<file path="src/rtl/golomb_best_ruler_recorder.sv">
// Best-ruler recorder: latches each accepted Golomb ruler, tightens the shared length limit, streams the marks out, and flags exhaustion.
// Latency: 1 cycle from an accepted success to the limit update and to the first out_valid beat; the drain takes NUMPOSITIONS+1 beats minimum.
// Backpressure: out_mark, out_last and the beat index hold while out_ready=0; hold stays high until the last beat is taken, and a success seen meanwhile sets dropped.
//
// Ports:
//   clock, reset            rising-edge clock, asynchronous active-high reset
//   success, val            leaf reports a ruler of length val this cycle
//   enabled                 active mark level, 0 = search exhausted
//   marks_in                packed marks, m[0] in the most significant 9 bits
//   limit, hold             feedback to the mark counters
//   out_valid/ready/mark/last  mark stream, out_last on m[NUMPOSITIONS]
//   solutions, dropped, done   status outputs
module golomb_best_ruler_recorder #(
    parameter int NUMPOSITIONS = 5,
    parameter int INITLIMIT    = 500
) (
    input  logic                            clock,
    input  logic                            reset,
    input  logic                            success,
    input  logic [8:0]                      val,
    input  logic [6:0]                      enabled,
    input  logic [((NUMPOSITIONS+1)*9):1]   marks_in,
    output logic [8:0]                      limit,
    output logic                            hold,
    output logic                            out_valid,
    input  logic                            out_ready,
    output logic [8:0]                      out_mark,
    output logic                            out_last,
    output logic [15:0]                     solutions,
    output logic                            dropped,
    output logic                            done
);

    localparam int IDXW = (NUMPOSITIONS > 0) ? $clog2(NUMPOSITIONS + 1) : 1;
    localparam logic [IDXW-1:0] LAST_IDX = IDXW'(NUMPOSITIONS);

    typedef enum logic [1:0] {SEARCH, DRAIN, DONE} state_t;

    state_t          r_state;
    logic [8:0]      r_best [0:NUMPOSITIONS];
    logic [IDXW-1:0] r_idx;
    logic [8:0]      r_limit;
    logic            r_hold;
    logic            r_out_valid;
    logic [8:0]      r_out_mark;
    logic            r_out_last;
    logic [15:0]     r_solutions;
    logic            r_dropped;
    logic            r_done;
    // Exhaustion seen while a capture is in flight; decides where the drain ends up.
    logic            r_exh;

    logic [8:0]      w_cap [0:NUMPOSITIONS];
    logic            w_accept;
    logic            w_fire;
    logic            w_exh_now;
    logic [IDXW-1:0] w_idx_nxt;

    // The last mark is taken from val: the leaf value is authoritative, the
    // corresponding field of marks_in is not used.
    always_comb begin
        for (int k = 0; k <= NUMPOSITIONS; k++) begin
            w_cap[k] = '0;
        end
        for (int k = 0; k < NUMPOSITIONS; k++) begin
            w_cap[k] = marks_in[(NUMPOSITIONS + 1 - k) * 9 -: 9];
        end
        w_cap[NUMPOSITIONS] = val;
    end

    // val != 0 keeps val-1 from wrapping the limit.
    assign w_accept  = success && (val != 9'd0) && (val <= r_limit);
    assign w_fire    = r_out_valid && out_ready;
    assign w_exh_now = (enabled == 7'd0);
    assign w_idx_nxt = r_idx + 1'b1;

    always_ff @(posedge clock or posedge reset) begin
        if (reset) begin
            r_state     <= SEARCH;
            for (int k = 0; k <= NUMPOSITIONS; k++) begin
                r_best[k] <= '0;
            end
            r_idx       <= '0;
            r_limit     <= 9'(INITLIMIT);
            r_hold      <= 1'b0;
            r_out_valid <= 1'b0;
            r_out_mark  <= '0;
            r_out_last  <= 1'b0;
            r_solutions <= '0;
            r_dropped   <= 1'b0;
            r_done      <= 1'b0;
            r_exh       <= 1'b0;
        end else begin
            case (r_state)
                SEARCH: begin
                    // A ruler found in the same cycle as exhaustion still gets
                    // recorded; r_exh carries the exhaustion through the drain.
                    if (w_accept) begin
                        for (int k = 0; k <= NUMPOSITIONS; k++) begin
                            r_best[k] <= w_cap[k];
                        end
                        r_limit <= val - 9'd1;
                        if (r_solutions != 16'hFFFF) begin
                            r_solutions <= r_solutions + 16'd1;
                        end
                        r_hold      <= 1'b1;
                        r_idx       <= '0;
                        r_out_valid <= 1'b1;
                        r_out_mark  <= w_cap[0];
                        r_out_last  <= (NUMPOSITIONS == 0);
                        r_exh       <= w_exh_now;
                        r_state     <= DRAIN;
                    end else if (w_exh_now) begin
                        r_done  <= 1'b1;
                        r_state <= DONE;
                    end
                end
                DRAIN: begin
                    if (success) begin
                        r_dropped <= 1'b1;
                    end
                    if (w_exh_now) begin
                        r_exh <= 1'b1;
                    end
                    if (w_fire) begin
                        if (r_idx == LAST_IDX) begin
                            r_out_valid <= 1'b0;
                            r_out_last  <= 1'b0;
                            r_hold      <= 1'b0;
                            r_idx       <= '0;
                            if (r_exh || w_exh_now) begin
                                r_done  <= 1'b1;
                                r_state <= DONE;
                            end else begin
                                r_state <= SEARCH;
                            end
                        end else begin
                            r_idx      <= w_idx_nxt;
                            r_out_mark <= r_best[w_idx_nxt];
                            r_out_last <= (w_idx_nxt == LAST_IDX);
                        end
                    end
                end
                DONE: begin
                    r_hold      <= 1'b0;
                    r_out_valid <= 1'b0;
                    r_done      <= 1'b1;
                end
                default: begin
                    r_state <= SEARCH;
                end
            endcase
        end
    end

    assign limit     = r_limit;
    assign hold      = r_hold;
    assign out_valid = r_out_valid;
    assign out_mark  = r_out_mark;
    assign out_last  = r_out_last;
    assign solutions = r_solutions;
    assign dropped   = r_dropped;
    assign done      = r_done;

endmodule

</file>
<file path="config.mk">
export PLATFORM = asap7
export DESIGN_NAME = golomb_best_ruler_recorder
export DESIGN_NICKNAME = d
export VERILOG_FILES = /design/src/rtl/golomb_best_ruler_recorder.sv
export SDC_FILE = /design/constraint.sdc
export NUM_CORES = 1
export LEC_CHECK = 0
export BUFFER_PORTS_ARGS = -buffer_cell BUFx4_ASAP7_75t_R
export CAP_MARGIN = 20
export CORE_UTILIZATION = 25
export CORNER = BC
export CTS_CLUSTER_SIZE = 40
export DETAILED_ROUTE_END_ITERATION = 12
export HOLD_SLACK_MARGIN = 15.0
export PLACE_DENSITY_LB_ADDON = 0.15
export SETUP_SLACK_MARGIN = 2.0
export SLEW_MARGIN = 25
export SYNTH_ARGS = -nofsm -noshare
export SYNTH_HDL_FRONTEND = slang
export SYNTH_SLANG_ARGS = --single-unit
</file>
<file path="constraint.sdc">
# times in ps, capacitances in fF
create_clock -name clock -period 920 [get_ports clock]
set_input_delay 184 -clock clock [delete_from_list [all_inputs] [get_ports clock]]
set_output_delay 184 -clock clock [all_outputs]
set_load 10 [all_outputs]
</file>
# Word level (Yosys, flattened, before mapping)
# Cells that the tools add are included.
dict set report classes {
  n_reduce_logical 18
  add_sub_neg 3
  muxes 33
  bitwise_logic 2
  n_eq_ne 14
  magnitude_cmp 2
}
# operator count
set op_table {}
lappend op_table {{9-bit two-way mux} 5}
lappend op_table {{9-bit binary-select mux with 3-bit select} 1}
lappend op_table {{9-bit case mux with 2 select lines} 1}
lappend op_table {{16-bit by 1-bit adder with 16-bit output (second input constant)} 1}
lappend op_table {{16-bit inequality test (second input constant)} 1}
lappend op_table {{2-bit inequality test (second input constant)} 8}
lappend op_table {{1-bit two-way mux} 12}
lappend op_table {{4-bit AND reduction} 3}
lappend op_table {{2-bit two-way mux} 5}
lappend op_table {{9-bit <= comparator} 1}
lappend op_table {{3-bit two-way mux} 3}
lappend op_table {{3-bit AND reduction} 3}
lappend op_table {{9-bit nonzero test} 1}
lappend op_table {{9-bit by 1-bit subtractor with 9-bit output (second input constant)} 1}
lappend op_table {{7-bit logical NOT} 1}
lappend op_table {{3-bit equality test (second input constant)} 2}
lappend op_table {{1-bit case mux with 3 select lines} 2}
lappend op_table {{2-bit case mux with 3 select lines} 1}
lappend op_table {{3-bit case mux with 2 select lines} 1}
lappend op_table {{6-bit AND reduction} 1}
lappend op_table {{4-bit greater-or-equal comparator (second input constant)} 1}
lappend op_table {{3-bit NOT with 4-bit output} 1}
lappend op_table {{1-bit case mux with 2 select lines} 2}
lappend op_table {{2-bit AND reduction} 2}
lappend op_table {{other kinds (10)} 12}
dict set report word_totals {
  regBits 98
  wordCells 88
  output_inout_bits 39
}

# Logic depth before layout (Yosys ltp)
# Gate-level depths: netlist (run 1).
dict set report logic_depth {
  word_depth 8
  ltp_mapped 9
}

# Least setup slack after synthesis (run 1)
# OpenSTA, ideal clock, no wires.
dict set report synth_timing {
  kind {input-to-reg}
  startpoint {input val[6]}
  endpoint {register r_out_mark[0] (netlist: out_mark[0])}
  stages 9
  t_required_ps 905.2
  arrival_ps 362.8
  path_buffers 3
  slack_ps 542.4
  cell_sequence {BUFx3 -> XNOR2x1 -> OR4x1 -> OR5x1 -> OAI21x1 -> BUFx6f -> AND2x4 -> BUFx6f -> OA222x2}
}
dict set report synth_between {
  elab_chain_len 5
  word_cells_on_any_way 6
}
# element line_no
set synth_lines {}
lappend synth_lines {{from (decl)} 20} ;# input logic [8:0] val,
lappend synth_lines {{parallel branches: the longest is 2 deep, another holds 9-bit <= comparator} n/a}
lappend synth_lines {{1-bit logical AND *} 72} ;# assign w_accept = success && (val != 9'd0) && (val <= r_limit);
lappend synth_lines {{2-bit inequality test (no source line) *} n/a}
lappend synth_lines {{4-bit AND reduction (no source line) *} n/a}
lappend synth_lines {{to (signal assigned)} 109} ;# r_out_mark <= w_cap[0];
lappend synth_lines {{to (signal assigned)} 139} ;# r_out_mark <= r_best[w_idx_nxt];
lappend synth_lines {{to (decl)} 45} ;# logic [8:0] r_out_mark;
# Every way passes the cells marked *.
# A chain may end at the register's enable or synchronous reset.

# Worst setup path after layout (run 1)
dict set report layout_timing {
  startpoint {input val[2]}
  endpoint {register r_best[31] (netlist bit)}
}
dict set report layout_between {
  elab_chain_len 4
  word_cells_on_any_way 5
}
# element line_no
set layout_lines {}
lappend layout_lines {{parallel branches: the longest is 2 deep, another holds 9-bit <= comparator} n/a}
lappend layout_lines {{1-bit logical AND *} 72}
lappend layout_lines {{2-bit AND reduction (no source line) *} n/a}
lappend layout_lines {{to (signal, indexed assignment)} 100} ;# r_best[k] <= w_cap[k];
lappend layout_lines {{to (decl)} 40} ;# logic [8:0] r_best [0:NUMPOSITIONS];
# Marked as above.

==> run_results.csv, run 1 <==
group,metric,value,unit
run_status,status,"completed",
sta,hold_ws,42.12,ps
worst_setup_path,slowest_delay,50,ps
worst_setup_path,crit_type,"in2reg",
final_layout,n_fill_cell,1651,
floorplanning,dieArea,419.9,um^2
grt,grt_max_degree,64,
sta,rsz0062_at_grt,"no",
clocking,ctsResizeCount,0,
floorplanning,core_area,338.1,um^2
grt,grt_usage,6.541,%
final_layout,final_util,30.01,%
detailed_routing,drtIter0Drc,160,
worst_setup_path,arrival,492,ps
synthesis,synth_seq_cells,98,
clocking,clkSlewWorstSetupHoldPaths,21,ps
sta,hold_violations,0,
sta,finalCritPeriodShare,49.66,%
clocking,clockBufferDepth,2,
synthesis,synth_area,85.48,um^2
synthesis,synth_comb_area_leader,"compound AO/OA/AOI/OAI gates",
detailed_routing,wl_m2,968,um
sta,relSlewSlack,33.06,%
detailed_routing,dr_wl_m4,187,um
clocking,cts_root_buf,"BUFx4",
place,dp_cells,896,
detailed_routing,num_vias,6222,
place,io_buffers,103,
worst_setup_path,critical_path.startpoint,"val[2]",
min_path,hold_class,"reg2reg",
final_layout,register_area,37.15,um^2
synthesis,syn_inst,607,
final_layout,stdcell_count,910,
worst_setup_path,ff2ff_setup_slack,560,ps
worst_setup_path,r2r_start,"limit[4]$_DFFE_PP1P_",
worst_setup_path,required,955,ps
detailed_routing,route.m3.wl,994,um
final_layout,antenna_cells,0,
power,cellLeakagePower,0.06202,uW
floorplanning,dieHeight,20.49,um
clocking,postCtsSetupRepairBufs,0,
clocking,htreeDepth,3,
worst_setup_path,startpoint_type,"input port",
power,ir_drop,0.0008002,V
sta,worstMarginPinSlew,214.2,ps
detailed_routing,antenna_left,0,
final_layout,drive_above_1_share,31.65,%
clocking,cts_tree,"built",
place,dpl_cell_area,99.98,um^2
synthesis,synth-seq-area-share,43.46,%
synthesis,synth-simple-area-share,15.98,%
worst_setup_path,r2r_cells,8,
worst_setup_path,cp_slowest_cell,"NAND2x1",
final_layout,nets,845,
final_layout,final_cell_mix,"BUFx4, DFFASRHQNx1, TIEHIx1",
final_layout,fin_area,101.5,um^2
clocking,postCtsHoldBufs,0,
detailed_routing,drc_errors,0,
worst_setup_path,cp_max_fo,47,
grt,grt_pass1_wl,3352,um
floorplanning,io_pins,113,
clocking,cts_buffers,9,
place,hpwl,1568,um
worst_setup_path,worstPathCellList,"BUFx4, OR4x2, NOR3x1, OR5x1, OAI21x1, BUFx3, NAND2x1, BUFx3, OA21x2",
final_layout,multi_input_area,40.02,um^2
synthesis,synthXorXnorAreaFrac,5.083,%
min_path,hp-start,"solutions[15]$_DFFE_PP0P_",
place,gp_congestion,0.5568,
sta,setup-violations-final,0,
run,maxCapViolations,0,
min_path,hold_path_end,"solutions[15]$_DFFE_PP0P_",
worst_setup_path,path_buf_inv,3,
sta,tns,0,ps
floorplanning,die_width,20.49,um
detailed_routing,routed_wl,2217,um
detailed_routing,dr.pass1.iters,4,
worst_setup_path,cp_top_family,"simple AND/OR/NAND/NOR gates",
grt,grt_pass1_vias,5711,
worst_setup_path,timing.rr.end,"r_best[31]$_DFFE_PP0P_",
power,p_per_area,2252,nW/um^2
detailed_routing,vias_per_cell,6.837,
floorplanning,rows,68,
sta,clock.fmax,2189,MHz
worst_setup_path,path_common_cell,"BUFx3",
synthesis,synth.avg_cell_area,0.1408,um^2
detailed_routing,drt-wirelength-per-cell,2.436,um
sta,slew_viol_final,0,
clocking,clock-sinks,98,
worst_setup_path,cp-end-kind,"register",
grt,overflow,0,
clocking,clk_latency,51,ps
synthesis,yosysWarnings,1,
sta,fin_crit,456.9,ps
floorplanning,start_util,25.28,%
sta,finClkSkew,4.749,ps
synthesis,synth_compound_area_share,25.60,%
synthesis,synthAdderAreaFrac,0.1535,%
min_path,hold_depth,1,
final_layout,syn2layout_area_growth,18.69,%
final_layout,layout_commonest_cell,"BUFx4",
synthesis,synth_cell_types,37,
## final cells by class
cell class	count	share of cell area (%)
Multi-Input combinational cell	373	39.45
Sequential cell	98	36.61
Timing Repair Buffer	107	10.71
Tie cell	98	4.225
Tap cell	136	3.909
Inverter	84	3.636
Clock buffer	10	1.135
Clock inverter	4	0.3305
## report_power, final
group | total (uW) | switching [uW] | internal [uW]
logic | 28.4 | 16.1 | 12.2
clock network | 90.7 | 57.2 | 33.5
registers | 109 | 0 | 109
total | 228 | 73.3 | 155
## metrics by stage
step,worst slack [ps],power (uW)
floorplan,474.0,131.5
global placement,409.9,141.7
detailed placement,411.7,141.7
CTS,465.2,231.5
global route,454.1,236.9
finish,463.1,228.5
## per-layer routing
metal | part of all wire [%] | track usage, % | vias up
M3 | 45 | 11.76 | 283
M4 | 8.4 | 2.672 | 74
M2 | 44 | 16.17 | 3554
M7 | 0 | 0 | -
M6 | 0 | 0 | 0
M5 | 3.0 | 1.599 | 0
M1 | - | - | 2311
## cells in the mapped netlist, drive strengths merged
cell type	count	share of area, %
DFFASRHQN	98	43
INV	84	4.3
AO21	60	6.1
OA21	58	6.9
BUF	51	5.4
OR3	35	3.6
OAI21	25	3.4
NAND2	22	2.3
XNOR2	22	4.3
AOI21	19	2.6
AND2	15	1.6
NOR2	15	1.5
AND3	13	1.3
AND4	13	1.6
OR2	12	1.2
OR4	10	1.2
AO32	9	1.2
OA222	9	1.8
AO222	8	1.6
AND5	6	0.82
OR5	5	0.68
XOR2	4	0.75
OA22	3	0.51
AO221	2	0.34
AOI22	2	0.34
OA211	2	0.27
AO22	1	0.15
AOI211	1	0.20
MAJ	1	0.15
NOR3	1	0.19
TIEHI	1	0.051
## worst max-delay path by stage
stage / cells past startpoint / slack (ps) / end
floorplan: 1 / 474 / limit[2]$_DFFE_PP1P_
global route: 9 / 454 / r_best[31]$_DFFE_PP0P_
global placement: 9 / 410 / r_best[41]$_DFFE_PP0P_
finish: 9 / 463 / r_best[31]$_DFFE_PP0P_
CTS: 9 / 465 / r_best[31]$_DFFE_PP0P_
detailed placement: 9 / 412 / r_best[34]$_DFFE_PP0P_
## state kept, by name, indices dropped and copies added (netlist names)
signal     count
out_mark       9
done           1
r_exh          1
out_valid      1
out_last       1
limit          9
r_best        54
r_idx          3
solutions     16
r_state        2
dropped        1
## cell families after synthesis
kind of cell | count (synthesis)
AOI/OAI and AO/OA | 199
and+or+nand+nor | 147
buffers and inverters | 135
DFF | 98
xor gates and xnor gates | 26
adders and majority gates | 1
other | 1
Note: power is estimated with default switching activity, not from simulation.
==> inputs of run 2 (changes only) <==
Settings changed: ABC_AREA set to 1.
Clock period 920 ps to 442 ps, I/O delays scaled along.
==> run 2 against run 1 <==
Compared with the run above:
- synthesized cell count is 2.1% higher
- core utilization up 0.87 points
- count of clock-buffer cells in the layout rose by 3
- combinational power grew to 41 times the previous value
- highest routed layer unchanged
==> run_results.csv, run 2 <==
group,metric,value,unit
run_status,status,"completed",
sta,finalCritPeriodShare,72.50,%
final_layout,nets,885,
place,dp_cells,936,
sta,setup-violations-final,0,
detailed_routing,drc_errors,0,
floorplanning,dieHeight,20.48,um
clocking,cts_root_buf,"BUFx4",
sta,fin_crit,320.5,ps
clocking,ctsResizeCount,0,
worst_setup_path,slowest_delay,61,ps
sta,hold_violations,0,
grt,overflow,0,
worst_setup_path,cp_top_family,"simple AND/OR/NAND/NOR gates",
synthesis,synth_seq_cells,98,
floorplanning,core_area,338.1,um^2
worst_setup_path,crit_type,"reg2reg",
synthesis,synth-main-ff-cell,"DFFASRHQNx1",
synthesis,syn_inst,620,
worst_setup_path,r2r_cells,9,
detailed_routing,vias_per_cell,6.027,
detailed_routing,drt-wirelength-per-cell,2.021,um
worst_setup_path,cp_max_fo,22,
min_path,hold_depth,1,
sta,worstMarginPinSlew,160.6,ps
detailed_routing,antenna_left,0,
floorplanning,start_util,25.26,%
detailed_routing,num_vias,5738,
final_layout,largest_register,"r_best",
floorplanning,rows,68,
clocking,htreeDepth,3,
synthesis,yosysTopAreaCell,"DFFASRHQNx1",
synthesis,synth_cell_types,34,
worst_setup_path,cp_slowest_cell,"XOR2x2",
grt,grt_max_degree,57,
clocking,postCtsSetupRepairBufs,0,
final_layout,syn2layout_area_growth,22.23,%
clocking,clk_latency,52,ps
final_layout,final_cell_mix,"NOR2x1, BUFx4, DFFASRHQNx1, TIEHIx1, INVx1",
detailed_routing,drtIter0Drc,107,
floorplanning,io_pins,113,
min_path,hold_class,"reg2reg",
sta,rsz0062_at_grt,"no",
run,maxCapViolations,0,
final_layout,layout_commonest_cell,"NOR2x1",
sta,clock.fmax,3120,MHz
worst_setup_path,startpoint_type,"register",
grt,grt_pass1_wl,2990,um
place,io_buffers,103,
final_layout,stdcell_count,952,
power,cellLeakagePower,0.05052,uW
grt,grt_pass1_vias,5441,
final_layout,largest_register_ffs,54,
sta,relSlewSlack,49.80,%
final_layout,antenna_cells,0,
sta,tns,0,ps
final_layout,final_util,30.88,%
sta,finClkSkew,3.927,ps
place,hpwl,1454,um
power,p_per_area,20150,nW/um^2
final_layout,n_fill_cell,1698,
clocking,clkSlewWorstSetupHoldPaths,23,ps
clocking,clock-sinks,98,
synthesis,yosys-top-cells-area,"DFFASRHQNx1, NOR2x1, AO21x1, NAND2x1, INVx1",
synthesis,synth_top_cell_area_share,43.50,%
clocking,cts_tree,"built",
detailed_routing,dr.pass1.iters,4,
worst_setup_path,arrival,359,ps
synthesis,netlist_top_cells_count,"NOR2x1, DFFASRHQNx1, INVx1, AO21x1, NAND2x1",
sta,slew_viol_final,0,
floorplanning,dieArea,419.6,um^2
synthesis,synth-seq-area-share,43.50,%
synthesis,synth.avg_cell_area,0.1378,um^2
worst_setup_path,cp-end-kind,"register",
synthesis,yosysMostFrequentCell,"NOR2x1",
detailed_routing,routed_wl,1924,um
synthesis,synth_area,85.41,um^2
worst_setup_path,required,480,ps
sta,hold_ws,38.25,ps
final_layout,drive_above_1_share,24.14,%
synthesis,async_reset_ff_share,100.0,%
worst_setup_path,path_buf_inv,2,
worst_setup_path,worstPathCellList,"BUFx3, INVx1, NAND2x1, XOR2x2, OA21x2, NAND2x1, AO22x1, NOR2x1, NOR2x1",
clocking,clockBufferDepth,2,
worst_setup_path,path_depth,9,
clocking,postCtsHoldBufs,0,
floorplanning,die_width,20.48,um
power,ir_drop,0.003668,V
synthesis,yosysWarnings,1,
clocking,cts_buffers,9,
grt,grt_usage,5.832,%
place,gp_congestion,0.5249,
run 2: cells by family (layout without fill, tap and decap cells):
group           count (synthesis)  in the layout  share of synthesized area (%)
simple gates                  218            218                          25.03
compound gates                171            171                          21.17
buf+inv                       118            217                          7.733
flops                          98             98                          43.50
xor+xnor                       11             11                          2.066
fa+ha+maj                       3              3                         0.4609
other cells                     1             98                        0.05121
run 2: final timing paths:
check / startpoint / endpoint / slack [ps]
max: r_idx[0]$_DFFE_PP0P_ / out_mark[7]$_DFFE_PP0P_ / 122
min: out_last$_DFFE_PP0P_ / out_last$_DFFE_PP0P_ / 38
max reg2reg: r_idx[0]$_DFFE_PP0P_ / out_mark[7]$_DFFE_PP0P_ / 122
min reg2reg: out_last$_DFFE_PP0P_ / out_last$_DFFE_PP0P_ / 38
max in group asynchronous: reset / dropped$_DFFE_PP0P_ / 300
min in group asynchronous: reset / r_best[13]$_DFFE_PP0P_ / 51
run 2: metrics by stage:
step                      setup WS (ps)  cell area, um^2  power [uW]
after floorplan                   91.59            89.65        1697
after global placement            95.75            102.3        1893
after detailed placement          94.71            102.3        1894
after CTS                         120.7            104.4        2127
after global routing              104.4            104.4        2191
final                             121.5            104.4        2104
run 2: power breakdown:
| group | total, uW | internal, uW | switching [uW] |
|---|---|---|---|
| clock | 233 | 110 | 123 |
| combinational | 1170 | 486 | 686 |
| sequential | 698 | 552 | 145 |
| total | 2100 | 1150 | 955 |
run 2: area by class of cell:
type,count,area (um^2),share of cell area (%)
multi-input cells,403,41.61,39.86
clock inverters,3,0.2916,0.2793
clock buffers,13,1.793,1.718
flip-flops and latches,98,37.15,35.59
well taps,136,3.966,3.799
tie cells,98,4.287,4.106
inverters,89,3.937,3.771
repair buffers,112,11.36,10.88
run 2: layer usage:
layer	up-vias	wire length, um	GRT usage (%)
M1	2264	-	-
M2	3204	845	13.95
M3	206	885	10.88
M4	64	118	2.098
M5	0	75	1.717
M6	0	0	0
M7	-	0	0
